**config.mk**
```make
export PLATFORM = ihp-sg13g2
export DESIGN_NAME = ram_arbiter
export DESIGN_NICKNAME = d
export VERILOG_FILES = /design/src/rtl/ram_arb_pkg.sv /design/src/rtl/rr_grant2.sv /design/src/rtl/ram_arbiter.sv
export SDC_FILE = /design/constraint.sdc
export NUM_CORES = 1
export LEC_CHECK = 0
export ABC_AREA = 1
export BUFFER_PORTS_ARGS = -buffer_cell sg13g2_buf_2
export CAP_MARGIN = 20
export CORE_UTILIZATION = 48
export DETAILED_ROUTE_END_ITERATION = 8
export PLACE_DENSITY = 0.82
export SLEW_MARGIN = 20
export SYNTH_ARGS = -nofsm -noshare
export SYNTH_HDL_FRONTEND = slang
export SYNTH_HIERARCHICAL = 1
export SYNTH_SLANG_ARGS = --single-unit
```
**constraint.sdc**
```tcl
create_clock -name clk -period 1.1 [get_ports clk]
set_clock_uncertainty 0.1 [all_clocks]
set_input_delay 0 -clock clk [delete_from_list [all_inputs] [get_ports clk]]
set_output_delay 0 -clock clk [all_outputs]
set_load 0.05 [all_outputs]
```
**src/rtl/ram_arb_pkg.sv**
```systemverilog
// Shared types and constants for the two-requester block-RAM arbiter.
package ram_arb_pkg;

    localparam int AW_DEFAULT = 10;
    localparam int DW_DEFAULT = 8;

    // Polarity of the RAM rw pin.
    localparam logic RAM_READ  = 1'b1;
    localparam logic RAM_WRITE = 1'b0;

    // Requester identity, used by the round-robin pointer and the response tags.
    typedef enum logic {
        REQ_A = 1'b0,
        REQ_B = 1'b1
    } req_id_t;

endpackage : ram_arb_pkg

```
**src/rtl/rr_grant2.sv**
```systemverilog
// Two-input round-robin grant. The requester that did not win the most recent
// transfer has priority when both are valid; no grant is issued during reset.
module rr_grant2
    import ram_arb_pkg::*;
(
    input  logic       clk,
    input  logic       rst,
    input  logic [1:0] valid,   // [0] = A, [1] = B
    input  logic       accept,  // a transfer happened this cycle
    output logic [1:0] grant    // one-hot, [0] = A, [1] = B
);

    req_id_t last_q;
    req_id_t last_d;

    // Grant selection and pointer update; no dependency on the requesters' ready.
    always_comb begin
        // NOTE: every signal gets a default first so no path leaves it unassigned (no latch).
        grant  = 2'b00;
        last_d = last_q;
        if (!rst) begin
            unique case (valid)
                2'b01:   grant = 2'b01;
                2'b10:   grant = 2'b10;
                2'b11:   grant = (last_q == REQ_B) ? 2'b01 : 2'b10;
                default: grant = 2'b00;
            endcase
        end
        if (accept) begin
            last_d = grant[1] ? REQ_B : REQ_A;
        end
    end

    // Round-robin pointer; resetting to B lets A win the first contention.
    always_ff @(posedge clk) begin
        // NOTE: state registers use non-blocking assignment so all flops update together.
        if (rst) begin
            last_q <= REQ_B;
        end else begin
            last_q <= last_d;
        end
    end

endmodule : rr_grant2

```
**src/rtl/ram_arbiter.sv**
```systemverilog
// Round-robin arbiter sharing one single-port block RAM between requesters A
// and B. The winning command is registered onto the RAM pins; a two-deep tag
// pipeline routes the read data back to its owner two cycles after acceptance.
module ram_arbiter
    import ram_arb_pkg::*;
#(
    parameter int AW = AW_DEFAULT,
    parameter int DW = DW_DEFAULT
) (
    input  logic          clk,
    input  logic          rst,

    input  logic          a_valid,
    output logic          a_ready,
    input  logic          a_we,
    input  logic [AW-1:0] a_addr,
    input  logic [DW-1:0] a_wdata,
    output logic          a_rd_valid,
    output logic [DW-1:0] a_rd_data,

    input  logic          b_valid,
    output logic          b_ready,
    input  logic          b_we,
    input  logic [AW-1:0] b_addr,
    input  logic [DW-1:0] b_wdata,
    output logic          b_rd_valid,
    output logic [DW-1:0] b_rd_data,

    output logic [AW-1:0] ram_addr,
    output logic          ram_rw,
    output logic [DW-1:0] ram_wdata,
    input  logic [DW-1:0] ram_rdata
);

    logic [1:0] grant;
    logic       xfer_a;
    logic       xfer_b;
    logic       xfer_any;

    logic [AW-1:0] ram_addr_q,  ram_addr_d;
    logic          ram_rw_q,    ram_rw_d;
    logic [DW-1:0] ram_wdata_q, ram_wdata_d;

    logic    s1_vld_q, s1_vld_d;
    req_id_t s1_own_q, s1_own_d;
    logic    s1_rd_q,  s1_rd_d;
    logic    s2_vld_q, s2_vld_d;
    req_id_t s2_own_q, s2_own_d;
    logic    s2_rd_q,  s2_rd_d;

    rr_grant2 u_grant (
        .clk    (clk),
        .rst    (rst),
        .valid  ({b_valid, a_valid}),
        .accept (xfer_any),
        .grant  (grant)
    );

    assign a_ready  = grant[0];
    assign b_ready  = grant[1];
    assign xfer_a   = a_valid && grant[0];
    assign xfer_b   = b_valid && grant[1];
    assign xfer_any = xfer_a || xfer_b;

    // Next command and tag values; rw falls back to read whenever nothing transfers.
    always_comb begin
        ram_addr_d  = ram_addr_q;
        ram_wdata_d = ram_wdata_q;
        ram_rw_d    = RAM_READ;
        s1_vld_d    = xfer_any;
        s1_own_d    = REQ_A;
        s1_rd_d     = 1'b0;
        if (xfer_b) begin
            ram_addr_d  = b_addr;
            ram_wdata_d = b_wdata;
            ram_rw_d    = b_we ? RAM_WRITE : RAM_READ;
            s1_own_d    = REQ_B;
            s1_rd_d     = !b_we;
        end else if (xfer_a) begin
            ram_addr_d  = a_addr;
            ram_wdata_d = a_wdata;
            ram_rw_d    = a_we ? RAM_WRITE : RAM_READ;
            s1_own_d    = REQ_A;
            s1_rd_d     = !a_we;
        end
        s2_vld_d = s1_vld_q;
        s2_own_d = s1_own_q;
        s2_rd_d  = s1_rd_q;
    end

    // Command register and tag pipeline; reset drops anything in flight.
    always_ff @(posedge clk) begin
        if (rst) begin
            ram_addr_q  <= '0;
            ram_wdata_q <= '0;
            ram_rw_q    <= RAM_READ;
            s1_vld_q    <= 1'b0;
            s1_own_q    <= REQ_A;
            s1_rd_q     <= 1'b0;
            s2_vld_q    <= 1'b0;
            s2_own_q    <= REQ_A;
            s2_rd_q     <= 1'b0;
        end else begin
            ram_addr_q  <= ram_addr_d;
            ram_wdata_q <= ram_wdata_d;
            ram_rw_q    <= ram_rw_d;
            s1_vld_q    <= s1_vld_d;
            s1_own_q    <= s1_own_d;
            s1_rd_q     <= s1_rd_d;
            s2_vld_q    <= s2_vld_d;
            s2_own_q    <= s2_own_d;
            s2_rd_q     <= s2_rd_d;
        end
    end

    assign ram_addr  = ram_addr_q;
    assign ram_rw    = ram_rw_q;
    assign ram_wdata = ram_wdata_q;

    // Read data is a pass-through of the RAM output, qualified by the strobe.
    assign a_rd_valid = s2_vld_q && s2_rd_q && (s2_own_q == REQ_A);
    assign b_rd_valid = s2_vld_q && s2_rd_q && (s2_own_q == REQ_B);
    assign a_rd_data  = ram_rdata;
    assign b_rd_data  = ram_rdata;

endmodule : ram_arbiter

```
**ihp-sg13g2_excerpts/config.mk**
```make
# From ihp-sg13g2/config.mk (excerpt)
# A value set with ?= is a default, which the design's own settings replace.
export DONT_USE_CELLS += \
sg13g2_lgcp_1 \
sg13g2_sighold \
sg13g2_slgcp_1 \
sg13g2_dfrbp_2
export CORE_MARGIN ?= 17.5
export PLACE_DENSITY ?= 0.65
export MIN_ROUTING_LAYER    ?= Metal2
export MAX_ROUTING_LAYER    ?= Metal5
```
**ihp-sg13g2_excerpts/tech.lef**
```lef
# From ihp-sg13g2/lef/sg13g2_tech.lef (excerpt)
LAYER Metal1
  TYPE ROUTING ;
  DIRECTION HORIZONTAL ;
  PITCH 0.42 ;
  WIDTH 0.16 ;
END Metal1
LAYER Metal2
  TYPE ROUTING ;
  DIRECTION VERTICAL ;
  PITCH 0.48 ;
  WIDTH 0.20 ;
END Metal2
LAYER Metal3
  TYPE ROUTING ;
  DIRECTION HORIZONTAL ;
  PITCH 0.42 ;
  WIDTH 0.20 ;
END Metal3
LAYER Metal4
  TYPE ROUTING ;
  DIRECTION VERTICAL ;
  PITCH 0.48 ;
  WIDTH 0.20 ;
END Metal4
LAYER Metal5
  TYPE ROUTING ;
  DIRECTION HORIZONTAL ;
  PITCH 0.42 ;
  WIDTH 0.20 ;
END Metal5
# From ihp-sg13g2/lef/sg13g2_stdcell.lef (excerpt)
SITE CoreSite
  CLASS CORE ;
  SIZE 0.48 BY 3.78 ;
END CoreSite
```
**ihp-sg13g2_excerpts/setRC.tcl**
```tcl
# From ihp-sg13g2/setRC.tcl (excerpt)
# Resistance in kohm and capacitance in pF, per um of wire. Final timing uses extracted values instead.
set_layer_rc -layer Metal2 -resistance 2.53519E-03 -capacitance 1.69121E-04
set_layer_rc -layer Metal3 -resistance 1.54329E-03 -capacitance 1.82832E-04
set_layer_rc -layer Metal4 -resistance 6.31424E-04 -capacitance 1.66454E-04
set_layer_rc -layer Metal5 -resistance 6.84051E-04 -capacitance 8.57431E-05
set_wire_rc -signal -resistance 2.07259E-03 -capacitance 1.73072E-04
set_wire_rc -clock -resistance 2.48603E-03 -capacitance 1.44812E-04
```
**ihp-sg13g2_excerpts/cells.lib**
```liberty
/* Excerpt of the cell library that the flow read, with its values unchanged. Cells: for some kinds
   of gate, the type with the most instances after synthesis of the first run. Some cells of the
   worst setup path after synthesis of the first run are included. Delay tables are given for some
   arcs of that path, cut to the rows and columns near its slews and loads. Further tables are
   examples, with their first few index points only. Everything else is left out. */
/* ihp-sg13g2/lib/sg13g2_stdcell_typ_1p20V_25C.lib */
library (sg13g2_stdcell_typ_1p20V_25C) {
  delay_model : table_lookup;
  capacitive_load_unit (1,pf);
  leakage_power_unit : "1pW";
  time_unit : "1ns";
  voltage_unit : "1V";
  nom_temperature : 25;
  nom_voltage : 1.2;
  operating_conditions (sg13g2_stdcell_typ_1p20V_25C) {
    process : 1;
    temperature : 25;
    voltage : 1.2;
  }
  lu_table_template (TIMING_DELAY_7x7ds1) {
    variable_1 : input_net_transition;
    variable_2 : total_output_net_capacitance;
  }
  power_lut_template (passive_POWER_7x1ds1) {
    variable_1 : input_transition_time;
  }
  cell (sg13g2_a21oi_1) {
    area : 9.072;
    pin (Y) {
      direction : "output";
      function : "!((A1*A2)+B1)";
      max_capacitance : 0.3;
      timing () {
        related_pin : "A2";
        timing_sense : negative_unate;
        timing_type : combinational;
        cell_rise (TIMING_DELAY_7x7ds1) {
          index_1 ("0.0186, 0.0966, 0.174");
          index_2 ("0.039, 0.0648, 0.108");
          values ( \
            "0.276798, 0.42621, 0.675843", \
            "0.310125, 0.459486, 0.709508", \
            "0.338835, 0.488364, 0.738427" \
          );
        }
      }
    }
    pin (A1) {
      direction : "input";
      capacitance : 0.00301392;
    }
    pin (A2) {
      direction : "input";
      capacitance : 0.00304949;
    }
    pin (B1) {
      direction : "input";
      capacitance : 0.00287829;
    }
  }
  cell (sg13g2_buf_1) {
    area : 7.2576;
    cell_leakage_power : 110.317;
    pin (X) {
      direction : "output";
      function : "A";
      max_capacitance : 0.3;
    }
    pin (A) {
      direction : "input";
      capacitance : 0.00226339;
    }
  }
  cell (sg13g2_buf_8) {
    area : 23.5872;
    pin (X) {
      direction : "output";
      function : "A";
      max_capacitance : 2.4;
      timing () {
        related_pin : "A";
        timing_sense : positive_unate;
        timing_type : combinational;
        cell_rise (TIMING_DELAY_7x7ds1) {
          index_1 ("0.0966, 0.174");
          index_2 ("0.001, 0.1872");
          values ( \
            "0.0936785, 0.167695", \
            "0.118276, 0.194256" \
          );
        }
      }
    }
    pin (A) {
      direction : "input";
      capacitance : 0.00856578;
    }
  }
  cell (sg13g2_dfrbpq_1) {
    area : 48.9888;
    cell_leakage_power : 510.516;
    pin (Q) {
      direction : "output";
      function : "IQ";
      max_capacitance : 0.3;
      timing () {
        related_pin : "CLK";
        timing_sense : non_unate;
        timing_type : rising_edge;
        cell_rise (TIMING_DELAY_7x7ds1) {
          index_1 ("0.0186, 0.0966");
          index_2 ("0.001, 0.0234");
          values ( \
            "0.156312, 0.221556", \
            "0.193883, 0.259702" \
          );
        }
      }
    }
    pin (CLK) {
      direction : "input";
      capacitance : 0.00276968;
      internal_power () {
        rise_power (passive_POWER_7x1ds1) {
          index_1 ("0.0186, 0.0966");
          values ( \
            "0.0110468, 0.0106605" \
          );
        }
      }
    }
    pin (D) {
      direction : "input";
      capacitance : 0.00141962;
    }
    pin (RESET_B) {
      direction : "input";
      capacitance : 0.00508666;
    }
    ff (IQ,IQN) {
      clear : "RESET_B'";
      clocked_on : "CLK";
      next_state : "D";
    }
  }
  cell (sg13g2_inv_1) {
    area : 5.4432;
    cell_leakage_power : 63.0032;
    pin (Y) {
      direction : "output";
      function : "!(A)";
      max_capacitance : 0.3;
      timing () {
        related_pin : "A";
        timing_sense : negative_unate;
        timing_type : combinational;
        cell_fall (TIMING_DELAY_7x7ds1) {
          index_1 ("0.0186, 0.0966, 0.174");
          index_2 ("0.001, 0.0234");
          values ( \
            "0.0198838, 0.0721482", \
            "0.0396842, 0.11785", \
            "0.0504068, 0.151895" \
          );
        }
      }
    }
    pin (A) {
      direction : "input";
      capacitance : 0.00286745;
    }
  }
  cell (sg13g2_nand2_1) {
    area : 7.2576;
    cell_leakage_power : 81.2456;
    pin (Y) {
      direction : "output";
      function : "!(A*B)";
      max_capacitance : 0.3;
      timing () {
        related_pin : "B";
        timing_sense : negative_unate;
        timing_type : combinational;
        cell_fall (TIMING_DELAY_7x7ds1) {
          index_1 ("0.0186, 0.0966, 0.174, 0.3294, 0.6408, 1.263");
          index_2 ("0.001, 0.0234");
          values ( \
            "0.0350609, 0.128175", \
            "0.0596944, 0.16506", \
            "0.0739712, 0.196359", \
            "0.0923331, 0.247586", \
            "0.116725, 0.327295", \
            "0.151386, 0.445147" \
          );
        }
      }
    }
    pin (A) {
      direction : "input";
      capacitance : 0.00288593;
    }
    pin (B) {
      direction : "input";
      capacitance : 0.00297812;
    }
  }
  cell (sg13g2_nor2b_1) {
    area : 9.072;
    cell_leakage_power : 130.258;
    pin (Y) {
      direction : "output";
      function : "!(A+!B_N)";
      max_capacitance : 0.3;
    }
    pin (A) {
      direction : "input";
      capacitance : 0.00292348;
    }
    pin (B_N) {
      direction : "input";
      capacitance : 0.00226593;
    }
  }
}
```
-- Cells and area after synthesis of the first run, for the excerpt's cell types
- instances and area (cell ; count ; total area (um^2)):
    nand2_1 ; 69 ; 500.8
    dfrbpq_1 ; 26 ; 1273.7
    inv_1 ; 21 ; 114.3
    buf_1 ; 16 ; 116.1
    nor2b_1 ; 14 ; 127.0
    buf_8 ; 3 ; 70.8
    a21oi_1 ; 2 ; 18.1
    other types (12) ; 75 ; 754.8
    total ; 226 ; 2975.6

-- Worst setup path after synthesis of the first run, arc by arc
Ideal clock, no wire load.
- path type: register to register
- clock arrival at the launching flip-flop: 0.0000 ns
- arcs (cell ; pins ; transitions ; input transition (ns) ; load capacitance (pF) ; cell delay (ns) ; arrival at the output (ns)):
    dfrbpq_1 ; CLK->Q ; rise->rise ; 0.0000 ; 0.0088 ; 0.1700 ; 0.1700
    nand2_2 ; A->Y ; rise->fall ; 0.0470 ; 0.0083 ; 0.0527 ; 0.2227
    a21oi_1 ; A2->Y ; fall->rise ; 0.0421 ; 0.0531 ; 0.3684 ; 0.5911
    nand2_1 ; B->Y ; rise->fall ; 0.4578 ; 0.0090 ; 0.1661 ; 0.7573
    nand2_2 ; B->Y ; fall->rise ; 0.1168 ; 0.0351 ; 0.1193 ; 0.8766
    buf_8 ; A->X ; rise->rise ; 0.0982 ; 0.0572 ; 0.1165 ; 0.9931
    inv_1 ; A->Y ; rise->fall ; 0.0445 ; 0.0030 ; 0.0320 ; 1.0251
    a21oi_1 ; A1->Y ; fall->rise ; 0.0211 ; 0.0031 ; 0.0601 ; 1.0852
    nand2_1 ; B->Y ; rise->fall ; 0.0542 ; 0.0014 ; 0.0482 ; 1.1334
- data arrival time: 1.1334 ns
- required time: 0.8804 ns
- path slack: -0.2530 ns

==> flow_summary_export.csv, run 1 <==
group,metric,value,unit
worst_setup_path,cp_common_cell,"nand2_2",
power_and_ir_drop,power_density,488,nW/um2
sta,setup_violations,3,
sta,min_period_over_period,103,%
grt,overflow,0,
power_and_ir_drop,switching_share,23.8,%
sta,grt_setup_unrepaired,"true",
logic_synthesis,synth_comb_area_leader,"simple AND/OR/NAND/NOR gates",
power_and_ir_drop,peakVddDrop,10.8,mV
floorplanning,num_tap_cells,0,
placement,io_buffers,64,
logic_synthesis,synth.most_common_cell,"nand2_1",
cts,numCtsBuffers,5,
logic_synthesis,yosys.area.top_type,"dfrbpq_1",
sta,whs,0.0317,ns
logic_synthesis,ys.flop_type,"dfrbpq_1",
logic_synthesis,synthTopCellsByCount,"nand2_1 (69), dfrbpq_1 (26), inv_1 (21)",
worst_setup_path,path_cells,"nand2_2 -> and2_2 -> nand2_2 -> buf_8 -> inv_8 -> buf_16 -> nand2_2 -> nor2b_1 -> nor2_1",
sta,fmaxAchievable,881,MHz
sta,worst_pin_slew,0.424,ns
logic_synthesis,synthDominantCellAreaShare,42.8,%
floorplanning,fp.dieH,114,um
cells_and_area,nets,421,
cts,clk_latency,0.20,ns
logic_synthesis,synth_cells,226,
sta,final.setup.tns,-0.0388,ns
placement,place_congestion,0.498,
cells_and_area,antenna_cells,0,
outcome,violations,"setup timing",
grt,grt_pass1_vias,1684,
logic_synthesis,synth_seq_cells,26,
drt,num_vias,1743,
worst_setup_path,arrival,1.11,ns
drt,drt-initial-drc-count,94,
sta,post-route-min-period,1.14,ns
floorplanning,die-area,12900,um2
cts,cts_tree,"built",
cells_and_area,fin_area,4850,um2
worst_setup_path,endpoint_kind,"flop",
power_and_ir_drop,pwr-share-clk,15.9,%
sta,drv_fanout,0,
grt,antenna_found_initial,0,
worst_setup_path,crit_path_top_delay_cell,"dfrbpq_2",
logic_synthesis,ys_warn_count,4,
floorplanning,fp.dieW,114,um
floorplanning,io_pins,89,
drt,postRouteAntennaNets,0,
logic_synthesis,synth-xor-area-share,0,%
drt,wl_metal2,4740,um
drt,drc,0,
logic_synthesis,syn_area,2980,um2
floorplanning,rows,20,
drt,drtPass1Iterations,4,
sta,drv_slew,0,
worst_setup_path,crit_path_start_kind,"flop",
outcome,status,"finished with violations",
cts,htree_levels,2,
drt,wl_metal3,2850,um
drt,viasPerCell,4.70,
drt,wirelength,7830,um
cts,clk_pin_slew_worst_paths,0.05,ns
logic_synthesis,ys_seq_area_share,42.8,%
worst_setup_path,max_stage_delay,0.20,ns
floorplanning,start_util,50.3,%
logic_synthesis,synth_compound_area_share,1.40,%
worst_setup_path,crit_required,1.07,ns
grt,grt_max_degree,9,
drt,wl_metal4,233,um
cells_and_area,utilization,82.0,%
power_and_ir_drop,power.internal,1.80,mW
cells_and_area,syn_to_final_growth,62.9,%
logic_synthesis,yosysUniqueCellTypes,19,
worst_hold_path,hold_depth,4,
drt,wl_per_cell,21.1,um
power_and_ir_drop,power_frac_seq,57.7,%
worst_setup_path,timing_worst_setup_path_type,"reg -> reg",
flow_run,cap_violations,0,
worst_setup_path,r2r_cells,9,
worst_setup_path,path_max_fanout,8,
cts,cts.root.buffer_cell,"buf_4",
power_and_ir_drop,leakagePower,120,nW
floorplanning,coreArea,5910,um2
logic_synthesis,synthMuxAreaShare,0,%
cts,clock-sinks,26,
power_and_ir_drop,switching_power,563,uW
placement,post-dp-hpwl,4890,um
grt,grtUsageTotal,7.94,%
worst_hold_path,min_path_type,"in -> reg",
placement,dpl_cell_area,3710,um2
sta,finalHoldViolCount,0,
sta,fin_ws,-0.0354,ns
logic_synthesis,yosys-top-cells-area,"dfrbpq_1 (43%), nand2_1 (17%), nand3_1 (5.8%), nand2_2 (4.4%), nor2b_1 (4.3%)",
logic_synthesis,avgSynthCellArea,13.2,um2
grt,grt_pass1_wl,11100,um
cells_and_area,drive_above_1_share,38.0,%
power_and_ir_drop,power_frac_comb,26.3,%
logic_synthesis,synth_simple_gate_area_share,41.8,%
cts,clk_path_buf_depth,2,
sta,slew_headroom,83.1,%
-- power by group through the flow --
stage | combinational [mW] | sequential [mW] | clock (mW)
detailed placement | 0.416 | 1.38 | 0
global placement | 0.409 | 1.38 | 0
CTS | 0.581 | 1.36 | 0.385
global route | 0.664 | 1.37 | 0.421
finish | 0.623 | 1.37 | 0.377
floorplan | 0.246 | 1.47 | 0
-- cells in the final DEF, fill, tap and decap left out, drive strengths merged --
master,instances
nor2,21
and2,1
nand3,19
a21oi,3
buf,94
tiehi,26
o21ai,1
dfrbpq,26
inv,25
nand2,81
dlygate4sd3,51
nor2b,23
-- critical path: cells and delay by family, from the launching register on --
| kind | cells | cell delay, ns |
|---|---|---|
| AND/OR/NAND/NOR | 6 | 0.47 |
| flip-flops | 1 | 0.20 |
| buffers and inverters | 3 | 0.23 |
-- layer usage --
layer	up-vias	GRT usage [%]	part of all wire, %
Metal2	742	22.1	61
Metal3	54	11.0	36
Metal5	-	0	0
Metal1	947	-	-
Metal4	0	0	3.0
-- worst paths after layout --
| check | slack (ns) | startpoint | endpoint |
|---|---|---|---|
| min | 0.03 | b_valid | s1_own_q$_SDFF_PP0_ |
| max reg2reg | -0.04 | u_grant/last_q$_SDFFE_PP1P_ | ram_wdata[4]$_SDFFE_PP0P_ |
| max | -0.04 | u_grant/last_q$_SDFFE_PP1P_ | ram_wdata[4]$_SDFFE_PP0P_ |
| min reg2reg | 0.16 | s1_vld_q$_SDFF_PP0_ | s2_vld_q$_SDFF_PP0_ |
-- repair_timing --
action                                  in CTS  in global routing
hold buffers                                51                  0
resized for setup                            0                 31
hold endpoints to repair                    42                  0
pin swaps                                    1                  8
endpoints found under the setup margin       1                 21
setup buffers                                1                  6
-- stage by stage --
| stage | instances | worst slack [ns] | power (mW) |
|---|---|---|---|
| 3_5_place_dp | 306 | 0.0122 | 1.80 |
| 4_1_cts | 365 | 0.0163 | 2.33 |
| 3_3_place_gp | 306 | 0.0324 | 1.79 |
| 5_1_grt | 371 | -0.0765 | 2.45 |
| 6_report | 371 | -0.0354 | 2.37 |
| 2_1_floorplan | 250 | -0.0163 | 1.71 |
-- logic make-up (layout without fill, tap and decap cells) --
family / after synthesis / after routing
and+or+nand+nor: 145 / 145
buffers and inverters: 49 / 170
DFF: 26 / 26
AOI/OAI and AO/OA: 4 / 4
other: 2 / 26
-- layout make-up --
type	count	area, um2
clock buffers	5	72.6
clock inverters	2	10.9
fillers	218	1070
inverters	23	143
multi-input cells	149	1360
flip-flops and latches	26	1280
tie cells	26	189
repair buffers	140	1790
-- state kept, by name, indices dropped and copies added (netlist names) --
register,flops
u_grant/last_q,1
s1_rd_q,1
ram_addr,10
s1_vld_q,1
s2_vld_q,1
ram_rw,1
s2_rd_q,1
s2_own_q,1
ram_wdata,8
s1_own_q,1
Note: power is estimated with default switching activity, not from simulation.
==> run 2: changes to the inputs <==
Settings changed: GPL_TIMING_DRIVEN set to 0.
==> run 2 against run 1 <==
Effect of this change:
- worst setup slack worse by 0.038 ns
- cell area increased by 9.1%
- combinational power up 15%
- core utilization is 7.5 points higher
- sequential power is essentially flat
- clock power is 5% higher
- routed wire length up 29%
- first-iteration DRC count is 48% higher
- cell count up 9.2%
- the run still ends with setup timing unresolved
- clock-buffer cell count did not move
- critical path depth decreased by 1
==> flow_summary_export.csv, run 2 (same netlist as run 1, synthesis figures left out) <==
group,metric,value,unit
outcome,status,"finished with violations",
outcome,violations,"setup timing",
cells_and_area,stdcell_count,405,
cells_and_area,nets,455,
sta,final.setup.tns,-0.543,ns
floorplanning,die-area,12900,um2
grt,grt_max_degree,9,
drt,viasPerCell,5.20,
sta,post-route-min-period,1.17,ns
placement,place_congestion,0.494,
grt,grt_pass1_wl,12900,um
grt,overflow,0,
drt,wl_metal4,929,um
placement,io_buffers,80,
cells_and_area,layout_common_cells,"buf_2 (86), nand2_1 (51), dlygate4sd3_1 (40)",
placement,dp_cells,343,
drt,drt-initial-drc-count,139,
sta,worst_pin_slew,0.198,ns
worst_setup_path,path_max_fanout,8,
cells_and_area,final_common_cell,"buf_2",
cells_and_area,syn_to_final_growth,77.7,%
drt,postRouteAntennaNets,0,
placement,pre_cts_ws,-0.442,ns
floorplanning,io_pins,89,
sta,fin_ws,-0.0732,ns
placement,post-dp-hpwl,5560,um
drt,drtPass1Iterations,4,
floorplanning,fp.dieH,114,um
placement,dpl_cell_area,3980,um2
power_and_ir_drop,leakagePower,106,nW
sta,finalHoldViolCount,0,
power_and_ir_drop,peakVddDrop,6.26,mV
sta,setup_violations,16,
worst_setup_path,max_stage_delay,0.20,ns
cts,clk_pin_slew_worst_paths,0.05,ns
flow_run,cap_violations,0,
drt,wl_metal3,3570,um
cells_and_area,antenna_cells,0,
sta,slew_headroom,92.1,%
drt,wl_metal2,5580,um
cts,numCtsBuffers,5,
drt,num_vias,2107,
sta,grt_setup_unrepaired,"true",
worst_setup_path,cp_num_buf_inv,3,
floorplanning,fp.dieW,114,um
cts,htree_levels,2,
cts,clock-sinks,26,
worst_setup_path,timing_worst_setup_path_type,"reg -> reg",
sta,whs,0.0412,ns
cells_and_area,fin_area,5290,um2
floorplanning,start_util,50.3,%
drt,wl_per_cell,24.9,um
cts,clk_path_buf_depth,2,
cts,cts.root.buffer_cell,"buf_4",
cells_and_area,largest_register_ff_count,10,
cts,cts_tree,"built",
cells_and_area,utilization,89.4,%
drt,drc,0,
worst_setup_path,crit_required,1.07,ns
worst_setup_path,arrival,1.14,ns
worst_setup_path,cp_top_family,"simple AND/OR/NAND/NOR gates",
sta,min_period_over_period,107,%
sta,fmaxAchievable,852,MHz
worst_setup_path,endpoint_kind,"flop",
power_and_ir_drop,power,2.48,mW
grt,grtUsageTotal,9.24,%
cells_and_area,drive_above_1_share,42.2,%
drt,wirelength,10100,um
worst_setup_path,crit_path_top_delay_cell,"dfrbpq_2",
power_and_ir_drop,power_density,469,nW/um2
grt,antenna_found_initial,0,
floorplanning,coreArea,5910,um2
cts,clk_latency,0.20,ns
grt,grt_pass1_vias,1923,
sta,drv_slew,0,
worst_hold_path,min_path_type,"in -> reg",
worst_setup_path,path_cells,"nand2_2 -> and2_2 -> nand2_2 -> buf_8 -> buf_2 -> buf_8 -> o21ai_1 -> nand2_1",
floorplanning,num_tap_cells,0,
floorplanning,rows,20,
sta,drv_fanout,0,
worst_setup_path,crit_path_start_kind,"flop",
## run 2: report_power, final
part | internal, mW | switching [mW]
clock network | 0.174 | 0.221
registers | 1.35 | 0.0202
logic | 0.334 | 0.385
## run 2: timing repair
item / 4_1_cts / 5_1_grt
resized for setup: 35 / 37
endpoints found under the setup margin: 19 / 22
setup buffers: 14 / 3
hold endpoints to repair: 21 / 0
pin swaps: 11 / 14
hold buffers: 40 / 0
## run 2: final cells by class
cell class              instances  area [um2]
plain buffers                  26         343
inverters                      23         143
tie cells                      26         189
fillers                       165         626
clock inverters                 2        10.9
flip-flops and latches         26        1280
multi-input cells             149        1380
repair buffers                148        1880
clock buffers                   5        72.6
## run 2: worst register-to-register path, stage delays in order, from the launching register on
cell and delay (ns):
dfrbpq_2 0.20, nand2_2 0.05, and2_2 0.12, nand2_2 0.06, buf_8 0.10, buf_2 0.10
buf_8 0.09, o21ai_1 0.14, nand2_1 0.08
## run 2: worst paths after layout
kind	slack, ns	to	depth (start not counted)	startpoint
worst max register to register	-0.07	ram_rw$_SDFF_PP1_	8	u_grant/last_q$_SDFFE_PP1P_
worst min-delay path	0.04	s2_vld_q$_SDFF_PP0_	3	rst
worst max-delay path	-0.07	ram_rw$_SDFF_PP1_	8	u_grant/last_q$_SDFFE_PP1P_
worst min register to register	0.16	s2_rd_q$_SDFF_PP0_	1	s1_rd_q$_SDFF_PP0_
## run 2: routing by layer
| layer | share of wire [%] | track usage [%] | vias up |
|---|---|---|---|
| Metal4 | 9.2 | 0.525 | 0 |
| Metal1 | - | - | 1016 |
| Metal5 | 0 | 0 | - |
| Metal3 | 35 | 11.9 | 122 |
| Metal2 | 55 | 26.4 | 969 |
